--- config.mk ---
export PLATFORM = asap7
export DESIGN_NAME = ssc_serial_tx_flat
export DESIGN_NICKNAME = d
export VERILOG_FILES = /design/src/rtl/ssc_serial_tx_if.sv /design/src/rtl/ssc_serial_tx.sv /design/src/flat_wrapper.sv
export SDC_FILE = /design/constraint.sdc
export NUM_CORES = 1
export LEC_CHECK = 0
export ABC_AREA = 1
export BUFFER_PORTS_ARGS = -buffer_cell BUFx4_ASAP7_75t_R
export CELL_PAD_IN_SITES_DETAIL_PLACEMENT = 1
export CELL_PAD_IN_SITES_GLOBAL_PLACEMENT = 1
export CORE_ASPECT_RATIO = 0.6
export CORE_MARGIN = 2
export CORE_UTILIZATION = 40
export CORNER = WC
export DETAILED_ROUTE_END_ITERATION = 8
export GPL_TIMING_DRIVEN = 0
export PLACE_DENSITY_LB_ADDON = 0.1
export SLEW_MARGIN = 20
export SYNTH_ARGS = -nofsm -noshare
export SYNTH_HDL_FRONTEND = slang
export SYNTH_SLANG_ARGS = --single-unit
--- constraint.sdc ---
# times in ps, capacitances in fF
create_clock -name clk_main -period 280 [get_ports clk_main]
set_clock_uncertainty 5 [all_clocks]
set_input_delay 28 -clock clk_main [delete_from_list [all_inputs] [get_ports clk_main]]
set_output_delay 28 -clock clk_main [all_outputs]
set_load 2 [all_outputs]
--- src/rtl/ssc_serial_tx_if.sv ---
// Parallel-side request and serial-side status signals of the frame serializer.
interface ssc_serial_tx_if #(
  parameter int WIDTH = 4
);
  logic             start_in;
  logic [WIDTH-1:0] word_in;
  logic             data_out;
  logic             busy;
  logic             frame_done;

  modport master (output start_in, output word_in,
                  input  data_out, input busy, input frame_done);
  modport slave  (input  start_in, input word_in,
                  output data_out, output busy, output frame_done);
endinterface

--- src/rtl/ssc_serial_tx.sv ---
// Frame serializer: preamble then payload word MSB-first on a one-bit line,
// each bit held BIT_CYCLES clocks, followed by a GAP_BITS idle guard.
module ssc_serial_tx #(
  parameter int                 WIDTH      = 4,
  parameter int                 PRE_LEN    = 4,
  parameter logic [PRE_LEN-1:0] PREAMBLE   = 4'b1101,
  parameter int                 BIT_CYCLES = 1,
  parameter int                 GAP_BITS   = 2
) (
  input  logic            clk_main,
  input  logic            rst,
  ssc_serial_tx_if.slave  tx
);
  localparam int FW    = PRE_LEN + WIDTH;
  localparam int MAX_A = (PRE_LEN > WIDTH) ? PRE_LEN : WIDTH;
  localparam int MAX_B = (MAX_A > GAP_BITS) ? MAX_A : GAP_BITS;
  localparam int IW    = (MAX_B > 1) ? $clog2(MAX_B) : 1;
  localparam int CW    = (BIT_CYCLES > 1) ? $clog2(BIT_CYCLES) : 1;

  localparam logic [CW-1:0] CYC_LAST = CW'(BIT_CYCLES - 1);
  localparam logic [IW-1:0] PRE_LAST = IW'(PRE_LEN - 1);
  localparam logic [IW-1:0] DAT_LAST = IW'(WIDTH - 1);
  localparam logic [IW-1:0] GAP_LAST = IW'((GAP_BITS > 0) ? GAP_BITS - 1 : 0);

  typedef enum logic [1:0] {IDLE, PRE, DATA, GAP} state_t;

  state_t        state_q, state_d;
  logic [CW-1:0] cyc_q, cyc_d;
  logic [IW-1:0] idx_q, idx_d;
  logic [FW-1:0] sh_q, sh_d;
  logic          data_q, data_d;
  logic          busy_q, busy_d;
  logic          done_q, done_d;
  logic          start_q;

  logic          start_rise;
  logic          bit_end;
  logic [FW-1:0] sh_shift;

  assign start_rise = tx.start_in & ~start_q;
  assign bit_end    = (cyc_q == CYC_LAST);
  assign sh_shift   = {sh_q[FW-2:0], 1'b0};

  // Preamble and payload share one shift register; its MSB is the next bit to send.
  always_comb begin
    state_d = state_q;
    cyc_d   = cyc_q;
    idx_d   = idx_q;
    sh_d    = sh_q;
    data_d  = data_q;
    busy_d  = busy_q;
    done_d  = 1'b0;
    case (state_q)
      IDLE: begin
        data_d = 1'b0;
        busy_d = 1'b0;
        if (start_rise) begin
          sh_d    = {PREAMBLE, tx.word_in};
          state_d = PRE;
          idx_d   = '0;
          cyc_d   = '0;
          data_d  = PREAMBLE[PRE_LEN-1];
          busy_d  = 1'b1;
        end
      end
      PRE, DATA: begin
        if (!bit_end) begin
          cyc_d = cyc_q + 1'b1;
        end else begin
          cyc_d  = '0;
          sh_d   = sh_shift;
          idx_d  = idx_q + 1'b1;
          data_d = sh_shift[FW-1];
          if (state_q == PRE && idx_q == PRE_LAST) begin
            state_d = DATA;
            idx_d   = '0;
          end else if (state_q == DATA && idx_q == DAT_LAST) begin
            done_d = 1'b1;
            data_d = 1'b0;
            idx_d  = '0;
            if (GAP_BITS == 0) begin
              state_d = IDLE;
              busy_d  = 1'b0;
            end else begin
              state_d = GAP;
            end
          end
        end
      end
      GAP: begin
        data_d = 1'b0;
        if (!bit_end) begin
          cyc_d = cyc_q + 1'b1;
        end else begin
          cyc_d = '0;
          if (idx_q == GAP_LAST) begin
            state_d = IDLE;
            idx_d   = '0;
            busy_d  = 1'b0;
          end else begin
            idx_d = idx_q + 1'b1;
          end
        end
      end
      default: begin
        state_d = IDLE;
        data_d  = 1'b0;
        busy_d  = 1'b0;
      end
    endcase
  end

  // start_q resets high so a level already asserted at reset release is not a rise.
  always_ff @(posedge clk_main) begin
    if (rst) begin
      state_q <= IDLE;
      cyc_q   <= '0;
      idx_q   <= '0;
      sh_q    <= '0;
      data_q  <= 1'b0;
      busy_q  <= 1'b0;
      done_q  <= 1'b0;
      start_q <= 1'b1;
    end else begin
      state_q <= state_d;
      cyc_q   <= cyc_d;
      idx_q   <= idx_d;
      sh_q    <= sh_d;
      data_q  <= data_d;
      busy_q  <= busy_d;
      done_q  <= done_d;
      start_q <= tx.start_in;
    end
  end

  assign tx.data_out   = data_q;
  assign tx.busy       = busy_q;
  assign tx.frame_done = done_q;
endmodule

--- src/flat_wrapper.sv ---
// flat-port wrapper written by rule: the top's interface ports become plain ports
module ssc_serial_tx_flat 
#(
  parameter int                 WIDTH      = 4,
  parameter int                 PRE_LEN    = 4,
  parameter logic [PRE_LEN-1:0] PREAMBLE   = 4'b1101,
  parameter int                 BIT_CYCLES = 1,
  parameter int                 GAP_BITS   = 2
)
  (clk_main, rst, tx_start_in, tx_word_in, tx_data_out, tx_busy, tx_frame_done);
  ssc_serial_tx_if #(.WIDTH(WIDTH)) tx_i ();
  input  logic clk_main;
  input  logic rst;
  input wire logic [$bits(tx_i.start_in)-1:0] tx_start_in;
  input wire logic [$bits(tx_i.word_in)-1:0] tx_word_in;
  output wire logic [$bits(tx_i.data_out)-1:0] tx_data_out;
  output wire logic [$bits(tx_i.busy)-1:0] tx_busy;
  output wire logic [$bits(tx_i.frame_done)-1:0] tx_frame_done;
  assign tx_i.start_in = tx_start_in;
  assign tx_i.word_in = tx_word_in;
  assign tx_data_out = tx_i.data_out;
  assign tx_busy = tx_i.busy;
  assign tx_frame_done = tx_i.frame_done;
  ssc_serial_tx #(.WIDTH(WIDTH), .PRE_LEN(PRE_LEN), .PREAMBLE(PREAMBLE), .BIT_CYCLES(BIT_CYCLES), .GAP_BITS(GAP_BITS)) u_core (.clk_main(clk_main), .rst(rst), .tx(tx_i));
endmodule
==> flow_results.org, run 1 <==
** Cells and area
- Once layout is complete, the utilization of the core stands at 53.4%.
- Proportion of layout cells with a drive suffix above 1 :: a little under 40%
- With fillers left out, the area of the finished cells amounts to 15.2 um2.
- At the end of the flow, the number of nets in the layout was 127.
- Number of inserted filler cells in the final layout :: 215
- Relative to the synthesized area, the layout overhead comes to 26.2%.
- The number of antenna diodes in the final layout is 0.

** Worst setup path
- The critical path in this run is classified as flop to flop.
- STA classifies the critical path endpoint as a flop.
- Delay contributed by the slowest stage of the critical path :: 116 ps
- Most frequent CP cell :: NOR2x2_ASAP7_75t_R
- The critical path goes through BUFx6f > NOR2x2 > INVx3 > NAND2x2 > AOI21x1 > NOR2x2.
- The largest individual stage delay along the critical path comes from the cell DFFHQNx2_ASAP7_75t_R.
- Along the worst path, the maximum fanout reaches 5.
- Critical Path Start Type :: flop
- For the worst setup path, the data required time is about 320 ps.
- Data arrival time of the critical path :: ~340 ps
- Crit path max-delay family :: flip-flops
- Number of buffers and inverters on the critical path :: 2

** Logic synthesis
- The cell area that synthesis handed to floorplanning was 12.0 um2.
- Top cell type by total area after synthesis :: DFFHQNx1_ASAP7_75t_R
- Area share of the largest cell type after synthesis :: about 36%
- Summing the areas of all compound-gate instances in the mapped netlist gives ~23% of the synthesized area.
- Of the total synthesized cell area, the portion taken by full adders, half adders and majority gates is 0%.
- Net count after synthesis :: between 100 and 150
- Cells after Synth :: 97
- After synthesis, the cell types taking the most area are DFFHQNx1_ASAP7_75t_R (36%), AOI21x1_ASAP7_75t_R (12%), NAND2x1_ASAP7_75t_R (11%).
- Yosys reg bits :: 15
- Combinational family with the most area after synthesis :: simple AND/OR/NAND/NOR gates
- Number of warnings issued by yosys :: 1
- After synthesis, the netlist uses 21 different library cells.
- Proportion of synthesized chip area in sequential cells :: 36.4%
- Simple-Gate Fraction of Synth Area :: 30.1%
- After Yosys synthesis, XOR and XNOR cells account for 1.33% of the synthesized area.
- Post-Synthesis Mean Instance Area :: 0.124 um2

** Power
- Internal power comes to 105 uW.
- Combinational cells account for 38.0% of the total power.
- Switching pwr :: between 50 and 60 uW
- The share of total power dissipated in the clock network is between 20% and 30%.
- Peak supply drop :: 1.75 mV
- Leakage power summed over all cells :: around 190 nW
- In this run the power density over the cells is 10500 nW/um2.
- Of the total power, the share spent switching nets is 34.2%.
- Register share of total power :: between 30 and 40%

** Clock tree
- CTS built an H-tree with a depth of 1.
- Clock tree synthesis selected as its root buffer the cell BUFx2_ASAP7_75t_R.
- Clock buffer depth :: 2
- TritonCTS built the clock tree.
- In this run, CTS created clock tree buffers numbering 3.
- Number of clock sinks :: 15
- The later pin in the worst-skew pair is clocked with a latency of 66 ps.
- Clock input transition at the sequential cells of the worst setup and hold paths :: 41 ps

** Drt
- Iteration count of the initial detailed-routing pass :: 3
- M4 routed wirelength :: 12 um
- M2 wire length :: 100 um
- Via/cell ratio :: 5.30
- In this run the remaining antenna-violating nets after routing total 0.
- Routed wirelength normalized by instance count :: 1.44 um
- Wires add up to 214 um.
- Drt first-iter violations :: 5
- WL M3 :: 90 um
- DRC violations left :: 0
- Number of vias in the routed layout :: 789
- After detailed routing, no signal wire sits above M5.

** Die
- In this run the horizontal extent of the chip is 11.1 um.
- The die is 8.25 um tall.
- Once the floorplan was initialized, standard cells occupied 42.3% of the core.
- Top-level port count :: 10
- The die covers around 91 um2.
- In this run the core area contains 15 standard-cell rows.
- The region available for standard cell placement spans about 28 um2.

** Run
- Max Cap Violations :: 0

** Placement
- Placed cell area :: 13.8 um2
- Input and output buffers added on the ports amount to 9.
- Detailed placement finished with a half-perimeter wire length of 170 um.
- Global placer's final weighted congestion :: approximately 0.52

** GRT
- The first global-routing pass estimated 381 um of wire.
- The total overflow left after global routing is 0.
- Largest net degree at the start of global routing :: 11
- Number of global-route vias before repair :: roughly 830
- Global routing usage summed across all routing layers :: 3.29%

** Worst hold path
- Hold Crit Class :: input pin to flop

** STA
- Setup repair after global routing could not meet its margin everywhere.
- Fin crit period :: 302 ps
- The final critical path takes up 108% of the cycle.
- Setup violations remaining at the end of the flow were counted as 12.
- Number of hold violations in the final report :: 0
- Headroom to the max-slew limit came out at 69.9%.
- Number of max-slew violations in the final report :: 0
- Based on the critical path, the design can be clocked at up to ~3.3 GHz.
- Worst Tran Pin Value :: 96.3 ps
- Min setup slack post-route :: -22.0 ps

** Outcome
- Violations in the final reports :: setup timing
- Outcome :: finished, violations left
[cell type report]
| cell class | count | area, um2 | share of cell area (%) |
|---|---|---|---|
| inverters | 18 | 0.919 | 6.05 |
| multi-input cells | 62 | 6.59 | 43.4 |
| plain buffers | 2 | 0.219 | 1.44 |
| repair buffers | 18 | 1.76 | 11.6 |
| flip-flops and latches | 15 | 4.39 | 28.9 |
| well taps | 30 | 0.875 | 5.76 |
| clock buffers | 4 | 0.423 | 2.79 |
[cell usage in the layout (no fill, tap or decap), drive strengths merged]
cell type  synthesis  final
DFFHQN            15     15
AND3               1      1
OR2                1      1
INV               18     18
AND2               2      2
AO21               3      3
OAI21              5      5
OA21               5      5
XNOR2              1      1
OR3                3      3
NOR2              12     12
NAND2             17     17
BUF                2     24
AOI21             12     12
[tightest hold or removal path, cell delays in order]
cell and delay (ps):
BUFx4_ASAP7_75t_R 34, NAND2x1_ASAP7_75t_R 20, AOI21x1_ASAP7_75t_R 15
[power by group through the flow]
stage                     Sequential, mW  Combinational, mW  Clock [mW]
after detailed placement          0.0651             0.0536           0
after CTS                         0.0623             0.0602      0.0377
after global routing              0.0627             0.0640      0.0391
final                             0.0622             0.0609      0.0369
after floorplan                   0.0646             0.0468           0
after global placement            0.0650             0.0532           0
[cells in the mapped netlist (all sizes together)]
master	count
OAI21	5
AND2	2
AO21	3
DFFHQN	15
XNOR2	1
OR3	3
NAND2	17
AOI21	12
NOR2	12
OR2	1
INV	18
AND3	1
OA21	5
BUF	2
[flip-flops by register name (all words and copies together), names as in the netlist]
name and cells:
u_core.sh_q 7, u_core.idx_q 2, u_core.state_q 2, u_core.start_q 1
u_core.tx.busy 1, u_core.tx.data_out 1, u_core.tx.frame_done 1
[path summary, 6_finish.rpt]
kind | depth (start not counted) | startpoint | slack [ps] | end
max | 6 | u_core.state_q[0] | -22 | u_core.sh_q[3]
min | 3 | tx_word_in[0] | 3 | u_core.sh_q[0]
max reg2reg | 6 | u_core.state_q[0] | -22 | u_core.sh_q[3]
min reg2reg | 3 | u_core.sh_q[4] | 92 | u_core.sh_q[5]
[repair_timing]
| item | 4_1_cts | 5_1_grt |
|---|---|---|
| setup buffers | 7 | 1 |
| pin swaps | 7 | 2 |
| endpoints found under the setup margin | 13 | 13 |
| hold buffers | 1 | 0 |
| endpoints found under the hold margin | 1 | 0 |
| resized for setup | 4 | 0 |
[routing by layer]
layer	track usage, %	vias up
M3	5.61	17
M5	1.52	0
M2	7.48	418
M1	-	343
M7	0	-
M6	0	0
M4	1.53	11
[metrics by stage]
stage | setup WS [ps] | hold WS [ps] | TNS (ps) | instances | total power [mW]
after floorplan | -29.1 | 37.6 | -166 | 97 | 0.111
after global placement | -48.1 | 77.7 | -362 | 136 | 0.118
after detailed placement | -49.0 | 79.1 | -385 | 136 | 0.119
after CTS | -24.5 | 1.51 | -208 | 148 | 0.160
after global routing | -33.1 | 0.409 | -317 | 149 | 0.166
final | -22.0 | 2.80 | -201 | 149 | 0.160
[logic make-up (layout without fill, tap and decap cells)]
family | after synthesis | in the layout
DFF | 15 | 15
AOI/OAI and AO/OA | 25 | 25
xor gates and xnor gates | 1 | 1
buffers and inverters | 20 | 42
and+or+nand+nor | 36 | 36
Note: power is estimated with default switching activity, not from simulation.
==> run 2: changes to the inputs <==
--- a/config.mk
+++ b/config.mk
@@ -6,15 +6,15 @@
 export NUM_CORES = 1
 export LEC_CHECK = 0
 export ABC_AREA = 1
-export BUFFER_PORTS_ARGS = -buffer_cell BUFx4_ASAP7_75t_R
+export BUFFER_PORTS_ARGS = -buffer_cell BUFx2_ASAP7_75t_R
 export CELL_PAD_IN_SITES_DETAIL_PLACEMENT = 1
 export CELL_PAD_IN_SITES_GLOBAL_PLACEMENT = 1
-export CORE_ASPECT_RATIO = 0.6
 export CORE_MARGIN = 2
 export CORE_UTILIZATION = 40
 export CORNER = WC
 export DETAILED_ROUTE_END_ITERATION = 8
 export GPL_TIMING_DRIVEN = 0
+export HOLD_SLACK_MARGIN = 8.0
 export PLACE_DENSITY_LB_ADDON = 0.1
 export SLEW_MARGIN = 20
 export SYNTH_ARGS = -nofsm -noshare
==> run 2 against run 1 <==
Against the previous run:
- the flow still finishes with violations (setup timing)
- clock power up 3%
- wire length is the same
- clock-buffer cell count stayed put
- sequential power shrank 0.6%
- via count shrank 0.13%
- design area rose by 0.19%
- total power is 0.67% higher
- combinational power grew 0.7%
- setup slack got worse by 5.8 ps
- die area fell by 1.6%
==> flow_results.org, run 2 (synthesis gave the netlist of run 1 again) <==
** Outcome
- Outcome :: finished, violations left
- Violations in the final reports :: setup timing

** Placement
- Half-perimeter wire length after detailed placement :: 165 um
- The congestion estimate from routability-driven global placement came to 0.486.
- Port buffering added 9 buffers.
- Post-Place Worst Slack :: -48.0 ps
- In this run, placement finished with an instance count of approximately 140.

** GRT
- The via count of the first global-routing pass is 852.
- Global routing consumed, over all layers together, 3.23% of the routing resources.
- Largest net degree at the start of global routing :: 11
- The first global-routing pass estimated between 300 and 400 um of wire.
- For this run the aggregate overflow at the end of global routing stands at 0.

** Power
- The design draws 161 uW.
- Summed over all cells, the static leakage comes to ~180 nW.
- Total power per unit cell area :: 10600 nW/um2
- Peak supply drop :: 4.63 mV

** Worst setup path
- Kind of end point of the critical path :: flop
- Crit Path Max Fanout :: 6
- STA classifies the critical path startpoint as a flop.
- Worst setup path class :: flop to flop
- Req. time, crit path :: 321 ps
- STA puts the critical path data arrival time at 349 ps.
- Minimum setup slack among reg-to-reg paths :: -28 ps

** Clock tree
- Latest clock arrival within the worst-skew pair :: 65 ps
- The clock drives 15 sinks.
- Number of buffers created by CTS :: 3
- Clock input transition at the sequential cells of the worst setup and hold paths :: 48 ps
- Root Buffer :: BUFx2_ASAP7_75t_R
- TritonCTS clock tree :: built
- CTS H-tree lvls :: 1
- The longest clock path from root to sink contains 2 buffers.

** STA
- The number of hold-slack violations in the final timing report is 0.
- Once routing completed, OpenROAD measured the worst setup slack at -27.9 ps.
- Worst Tran Pin Value :: about 88 ps
- The routed design could run at a clock period as short as around 300 ps.
- Unrepaired setup endpoints after global routing :: yes
- Static timing analysis puts the maximum clock frequency at roughly 3.2 GHz.
- Setup violations remaining at the end of the flow were counted as 13.
- Number of max-slew violations in the final report :: 0
- The worst pin sits at a relative slew slack of 72.4%.
- In the finished design, the share of the clock period the worst path needs comes to 110%.

** Cells and area
- Leaving out fill and tap cells, the most frequent cells in the layout are BUFx2_ASAP7_75t_R (23), NAND2x1_ASAP7_75t_R (15), DFFHQNx1_ASAP7_75t_R (15).
- In the final layout, the registers with the most flip-flops are u_core.sh_q: 7 flops, u_core.idx_q: 2 flops, u_core.state_q: 2 flops.
- Excluding fillers, the count of instances in the completed layout stands at 160.
- The repair_antennas step left the layout with diodes totalling 0.
- Of the cells placed in the final design, the portion with a size suffix greater than 1 is 40.2%.
- Most common cell after layout, fill and taps aside :: BUFx2_ASAP7_75t_R
- u_core.sh_q holds more flip-flops than any other register.
- Cells fill between 50% and 60% of the core in the end.
- Number of inserted filler cells in the final layout :: 213
- In the final layout, the multi-input gates occupy 6.59 um2.
- In the final design database the tool counted 130 nets.
- Summing all flip-flop and latch instances after layout gives 4.37 um2.
- The register with the most flip-flops in the layout has 7 of them.
- The area growth from synthesis to layout is 26.4%.

** Die
- In this run the count of I/O pins placed on the die edge is 10.
- The floorplan step set the die width to 9.48 um.
- Row generation in the floorplan step produced 19 rows.
- Area enclosed by the die boundary :: 89.9 um2
- In this run the vertical extent of the chip is 9.48 um.
- Once the floorplan was initialized, standard cells occupied between 40% and 50% of the core.
- The floorplan step defined a core boundary enclosing 27.7 um2.

** Worst hold path
- The min-delay analysis places its worst path in the category input pin to flop.

** Drt
- Antenna-violating nets left :: 0
- Routed wirelength normalized by instance count :: 1.34 um
- Number of vias in the routed layout :: 788
- The pre-antenna-repair detailed-routing pass consisted of 2 iterations.
- Via/cell ratio :: 4.93
- Final wirelength :: ~210 um
- The first routing iteration left 13 violations.
- DRC violations left :: 0

** Run
- The tool flagged a number of max-cap violations equal to 0.
run 2: worst paths after layout:
path	startpoint	cells past startpoint	endpoint
max reg2reg	u_core.state_q[0]	6	u_core.sh_q[2]
max	u_core.state_q[0]	6	u_core.sh_q[2]
min	rst	4	u_core.sh_q[1]
min reg2reg	u_core.sh_q[5]	2	u_core.sh_q[5]
run 2: metrics by stage:
step | TNS (ps) | area [um2] | hold slack (ps)
after floorplan | -166 | 12.0 | 37.6
after global placement | -352 | 13.8 | 66.8
after detailed placement | -375 | 13.8 | 67.2
after CTS | -169 | 14.9 | 9.87
after global routing | -324 | 15.2 | 11.5
final | -191 | 15.2 | 8.90
run 2: routing by layer:
metal  up-vias  routed length [um]  global-route usage [%]
M5           0                   3                   0.871
M7           -                   0                       0
M3          17                  99                    6.06
M4           6                  16                    1.81
M6           0                   0                       0
M1         349                   -                       -
M2         416                  94                    7.04
run 2: area by class of cell:
cell class	count	share of cell area, %
multi-input cells	62	43.3
inverters	18	6.14
clock buffers	4	2.78
repair buffers	21	10.3
plain buffers	2	1.44
flip-flops and latches	15	28.8
well taps	38	7.29
run 2: worst max-delay path, cell delays in order, from the launching register on:
cell                  delay (ps)
DFFHQNx1_ASAP7_75t_R          88
BUFx3_ASAP7_75t_R             40
XNOR2x2_ASAP7_75t_R           65
INVx3_ASAP7_75t_R             26
NAND2x1_ASAP7_75t_R           23
AOI21x1_ASAP7_75t_R           23
NOR2x2_ASAP7_75t_R            18
run 2: power by group:
part           leakage [nW]  switching, mW  internal, mW
clock                  7.07         0.0177        0.0203
combinational           131         0.0353        0.0259
sequential             40.4        0.00296        0.0588
run 2: repair_timing:
action                     in CTS  in global routing
hold buffers                    2                  0
setup buffers                   7                  3
hold endpoints to repair        2                  0
gates resized for setup         1                  2
pin swaps                       5                  3
setup endpoints to repair      13                 13
==> run 3: changes to the inputs <==
==> constraint.sdc (replaced) <==
# times in ps, capacitances in fF
create_clock -name clk_main -period 280 [get_ports clk_main]
set_clock_uncertainty 5 [all_clocks]
set_input_delay 14 -clock clk_main [delete_from_list [all_inputs] [get_ports clk_main]]
set_output_delay 14 -clock clk_main [all_outputs]
set_load 2 [all_outputs]
==> run 3 against run 2 <==
Against the previous run:
- the run still ends with setup timing unresolved
- sequential share of layout area shrank 0.41 points
- sequential power is essentially flat
- flip-flop and latch count unchanged
==> flow_results.org, run 3 (synthesis gave the netlist of run 1 again) <==
** Cells and area
- Most common cell after layout, fill and taps aside :: BUFx2_ASAP7_75t_R
- Number of flip-flops in the largest register :: 7
- u_core.sh_q holds more flip-flops than any other register.
- Fill cells in the final layout number 216.
- Compared with the post-synthesis result, the final layout area differs by 28.2%.
- Biggest registers after layout :: u_core.sh_q: 7 flops, u_core.idx_q: 2 flops, u_core.state_q: 2 flops
- The top cell types in the final layout, fill and taps aside, are BUFx2_ASAP7_75t_R (26), NAND2x1_ASAP7_75t_R (15), DFFHQNx1_ASAP7_75t_R (15).
- Core Util, Final :: 55.7%
- Proportion of layout cells with a drive suffix above 1 :: 41.6%
- After the flow finishes, the layout carries non-filler instances totaling 163.
- The repair_antennas step left the layout with diodes totalling 0.
- Design Area, Final :: approximately 15 um2
- After the last flow step, the layout net total stands at 133.

** STA
- Unrepaired setup endpoints after global routing :: yes
- Setup violations remaining at the end of the flow were counted as 13.
- Timing would allow up to 3.24 GHz.
- Worst slack on hold paths :: approximately 18 ps
- The final count of pins violating max slew was 0.
- Worst rel slew slack :: ~72%
- Share of the cycle needed by the critical path after routing :: 110%
- Min setup slack post-route :: -28.4 ps
- Fin Setup TNS :: -192 ps
- Worst Tran Pin Value :: 88.0 ps
- The number of hold-slack violations in the final timing report is 0.
- Fin crit period :: slightly above 300 ps

** Run
- Max Cap Violations :: 0

** GRT
- The first global-routing pass estimated roughly 380 um of wire.
- The via count of the first global-routing pass was 852.
- Remaining Overflow, GRT :: 0
- Entering global routing, the biggest net connects 11 pins.
- For this run, the total global-route usage over all layers was measured as 3.29%.

** Worst setup path
- Kind of end point of the critical path :: flop
- R2r startpoint :: u_core.state_q[0]
- Setup slack on the worst reg-to-reg path comes out at -28 ps.
- Walking the worst path, the cells encountered are BUFx3 > XNOR2x2 > INVx3 > NAND2x1 > AOI21x1 > NOR2x2.
- On the worst path, the slowest cell contributes a delay of 88 ps.
- Crit path max-delay family :: flip-flops
- STA puts the critical path data required time at 321 ps.
- The worst register-to-register path ends at u_core.sh_q[2].
- Together, buffers and inverters on the worst path number 2.
- STA classifies the critical path startpoint as a flop.
- For the worst flop-to-flop path, the logic depth is 6.
- Slowest cell on the critical path :: DFFHQNx1_ASAP7_75t_R
- Crit Path Max Fanout :: 6
- At the worst endpoint, the arrival time is ~350 ps.
- The setup path with the least slack is of type flop to flop.

** Drt
- Drt first-iter violations :: 13
- In the routed design, unresolved DRC markers number 0.
- Number of vias in the routed layout :: 811
- Iteration count of the initial detailed-routing pass :: 2
- The detail route stage leaves a number of antenna-violating nets equal to 0.
- Final wirelength :: ~220 um
- Dividing the detail-routed wire length by the instance count gives 1.33 um.
- After detailed routing, the number of vias per cell comes to 4.98.

** Die
- Row generation in the floorplan step produced 19 rows.
- The die is 9.48 um wide.
- Top-level port count :: 10
- Starting density of the core :: 43.4%
- Die Y-Extent :: 9.48 um
- The floorplan step defined a die boundary enclosing 89.9 um2.
- After floorplanning, the core was sized to cover 27.7 um2.

** Clock tree
- The clock passes through at most 2 buffers.
- CTS H-tree lvls :: 1
- Root Buffer :: BUFx2_ASAP7_75t_R
- Counting the buffers created by CTS gives 3.
- Clock input transition at the sequential cells of the worst setup and hold paths :: 48 ps
- Latest clock arrival within the worst-skew pair :: around 65 ps
- Number of clock sinks :: 15
- TritonCTS clock tree :: built

** Placement
- Placed cell area :: 13.8 um2
- Detailed placement finished with a half-perimeter wire length of 165 um.
- OpenSTA, run right after detailed placement, puts the worst setup slack at -48.0 ps.
- At the end of routability-driven placement, the weighted congestion stood at 0.486.
- Including well taps, the total number of placed cells is 144.
- Input and output buffers added on the ports amount to 9.

** Power
- The worst-case IR drop observed on VDD is 4.62 mV.
- After layout, the design draws a total of 162 uW.
- Leakage power summed over all cells :: 181 nW
- Total power per unit cell area :: around 10000 nW/um2

** Worst hold path
- The path class of the tightest hold or removal check is input pin to flop.
- Instance count along the most critical hold path :: 5
- For hold timing, the worst endpoint is u_core.sh_q[1].
- The worst hold path begins at rst.

** Outcome
- The checks that failed: setup timing.
- The run finished, with violations left.
-- run 3: timing repair --
item	in CTS	in global routing
resized for setup	1	2
cloned	0	0
hold buffers	5	0
setup buffers	7	3
endpoints found under the hold margin	11	0
endpoints found under the setup margin	13	13
pin swaps	5	3
-- run 3: per-layer routing --
layer  GRT usage (%)  routed length, um
M7                 0                  0
M6                 0                  0
M5             0.871                  3
M4              1.77                 16
M3              6.31                102
M2              7.08                 95
-- run 3: how the worst max path moves through the flow --
stage | startpoint | to | cells after the start
5_1_grt | u_core.state_q[0] | u_core.sh_q[3] | 7
3_5_place_dp | u_core.state_q[0] | u_core.sh_q[1] | 6
4_1_cts | u_core.state_q[1] | u_core.sh_q[1] | 7
3_3_place_gp | u_core.state_q[0] | u_core.sh_q[1] | 6
6_report | u_core.state_q[0] | u_core.sh_q[2] | 6
2_1_floorplan | u_core.state_q[0] | u_core.sh_q[1] | 6
-- run 3: power by group --
part           total, mW  switching, mW  internal, mW
combinational     0.0618         0.0354        0.0263
clock             0.0380         0.0177        0.0203
sequential        0.0618        0.00296        0.0588
-- run 3: worst register-to-register path, delay by kind of cell (launching register included) --
| family | cells | stage delay (ps) |
|---|---|---|
| DFF | 1 | 88 |
| buffers and inverters | 2 | 67 |
| xor gates and xnor gates | 1 | 65 |
| and+or+nand+nor | 2 | 41 |
| AOI/OAI and AO/OA | 1 | 23 |
-- run 3: cell type report --
class | count | area [um2] | share of cell area, %
timing repair buffer | 24 | 1.78 | 11.5
clock buffer | 4 | 0.423 | 2.74
multi-input combinational | 62 | 6.59 | 42.7
buffer | 2 | 0.219 | 1.42
tap | 38 | 1.11 | 7.18
inverter | 18 | 0.933 | 6.05
sequential | 15 | 4.37 | 28.4
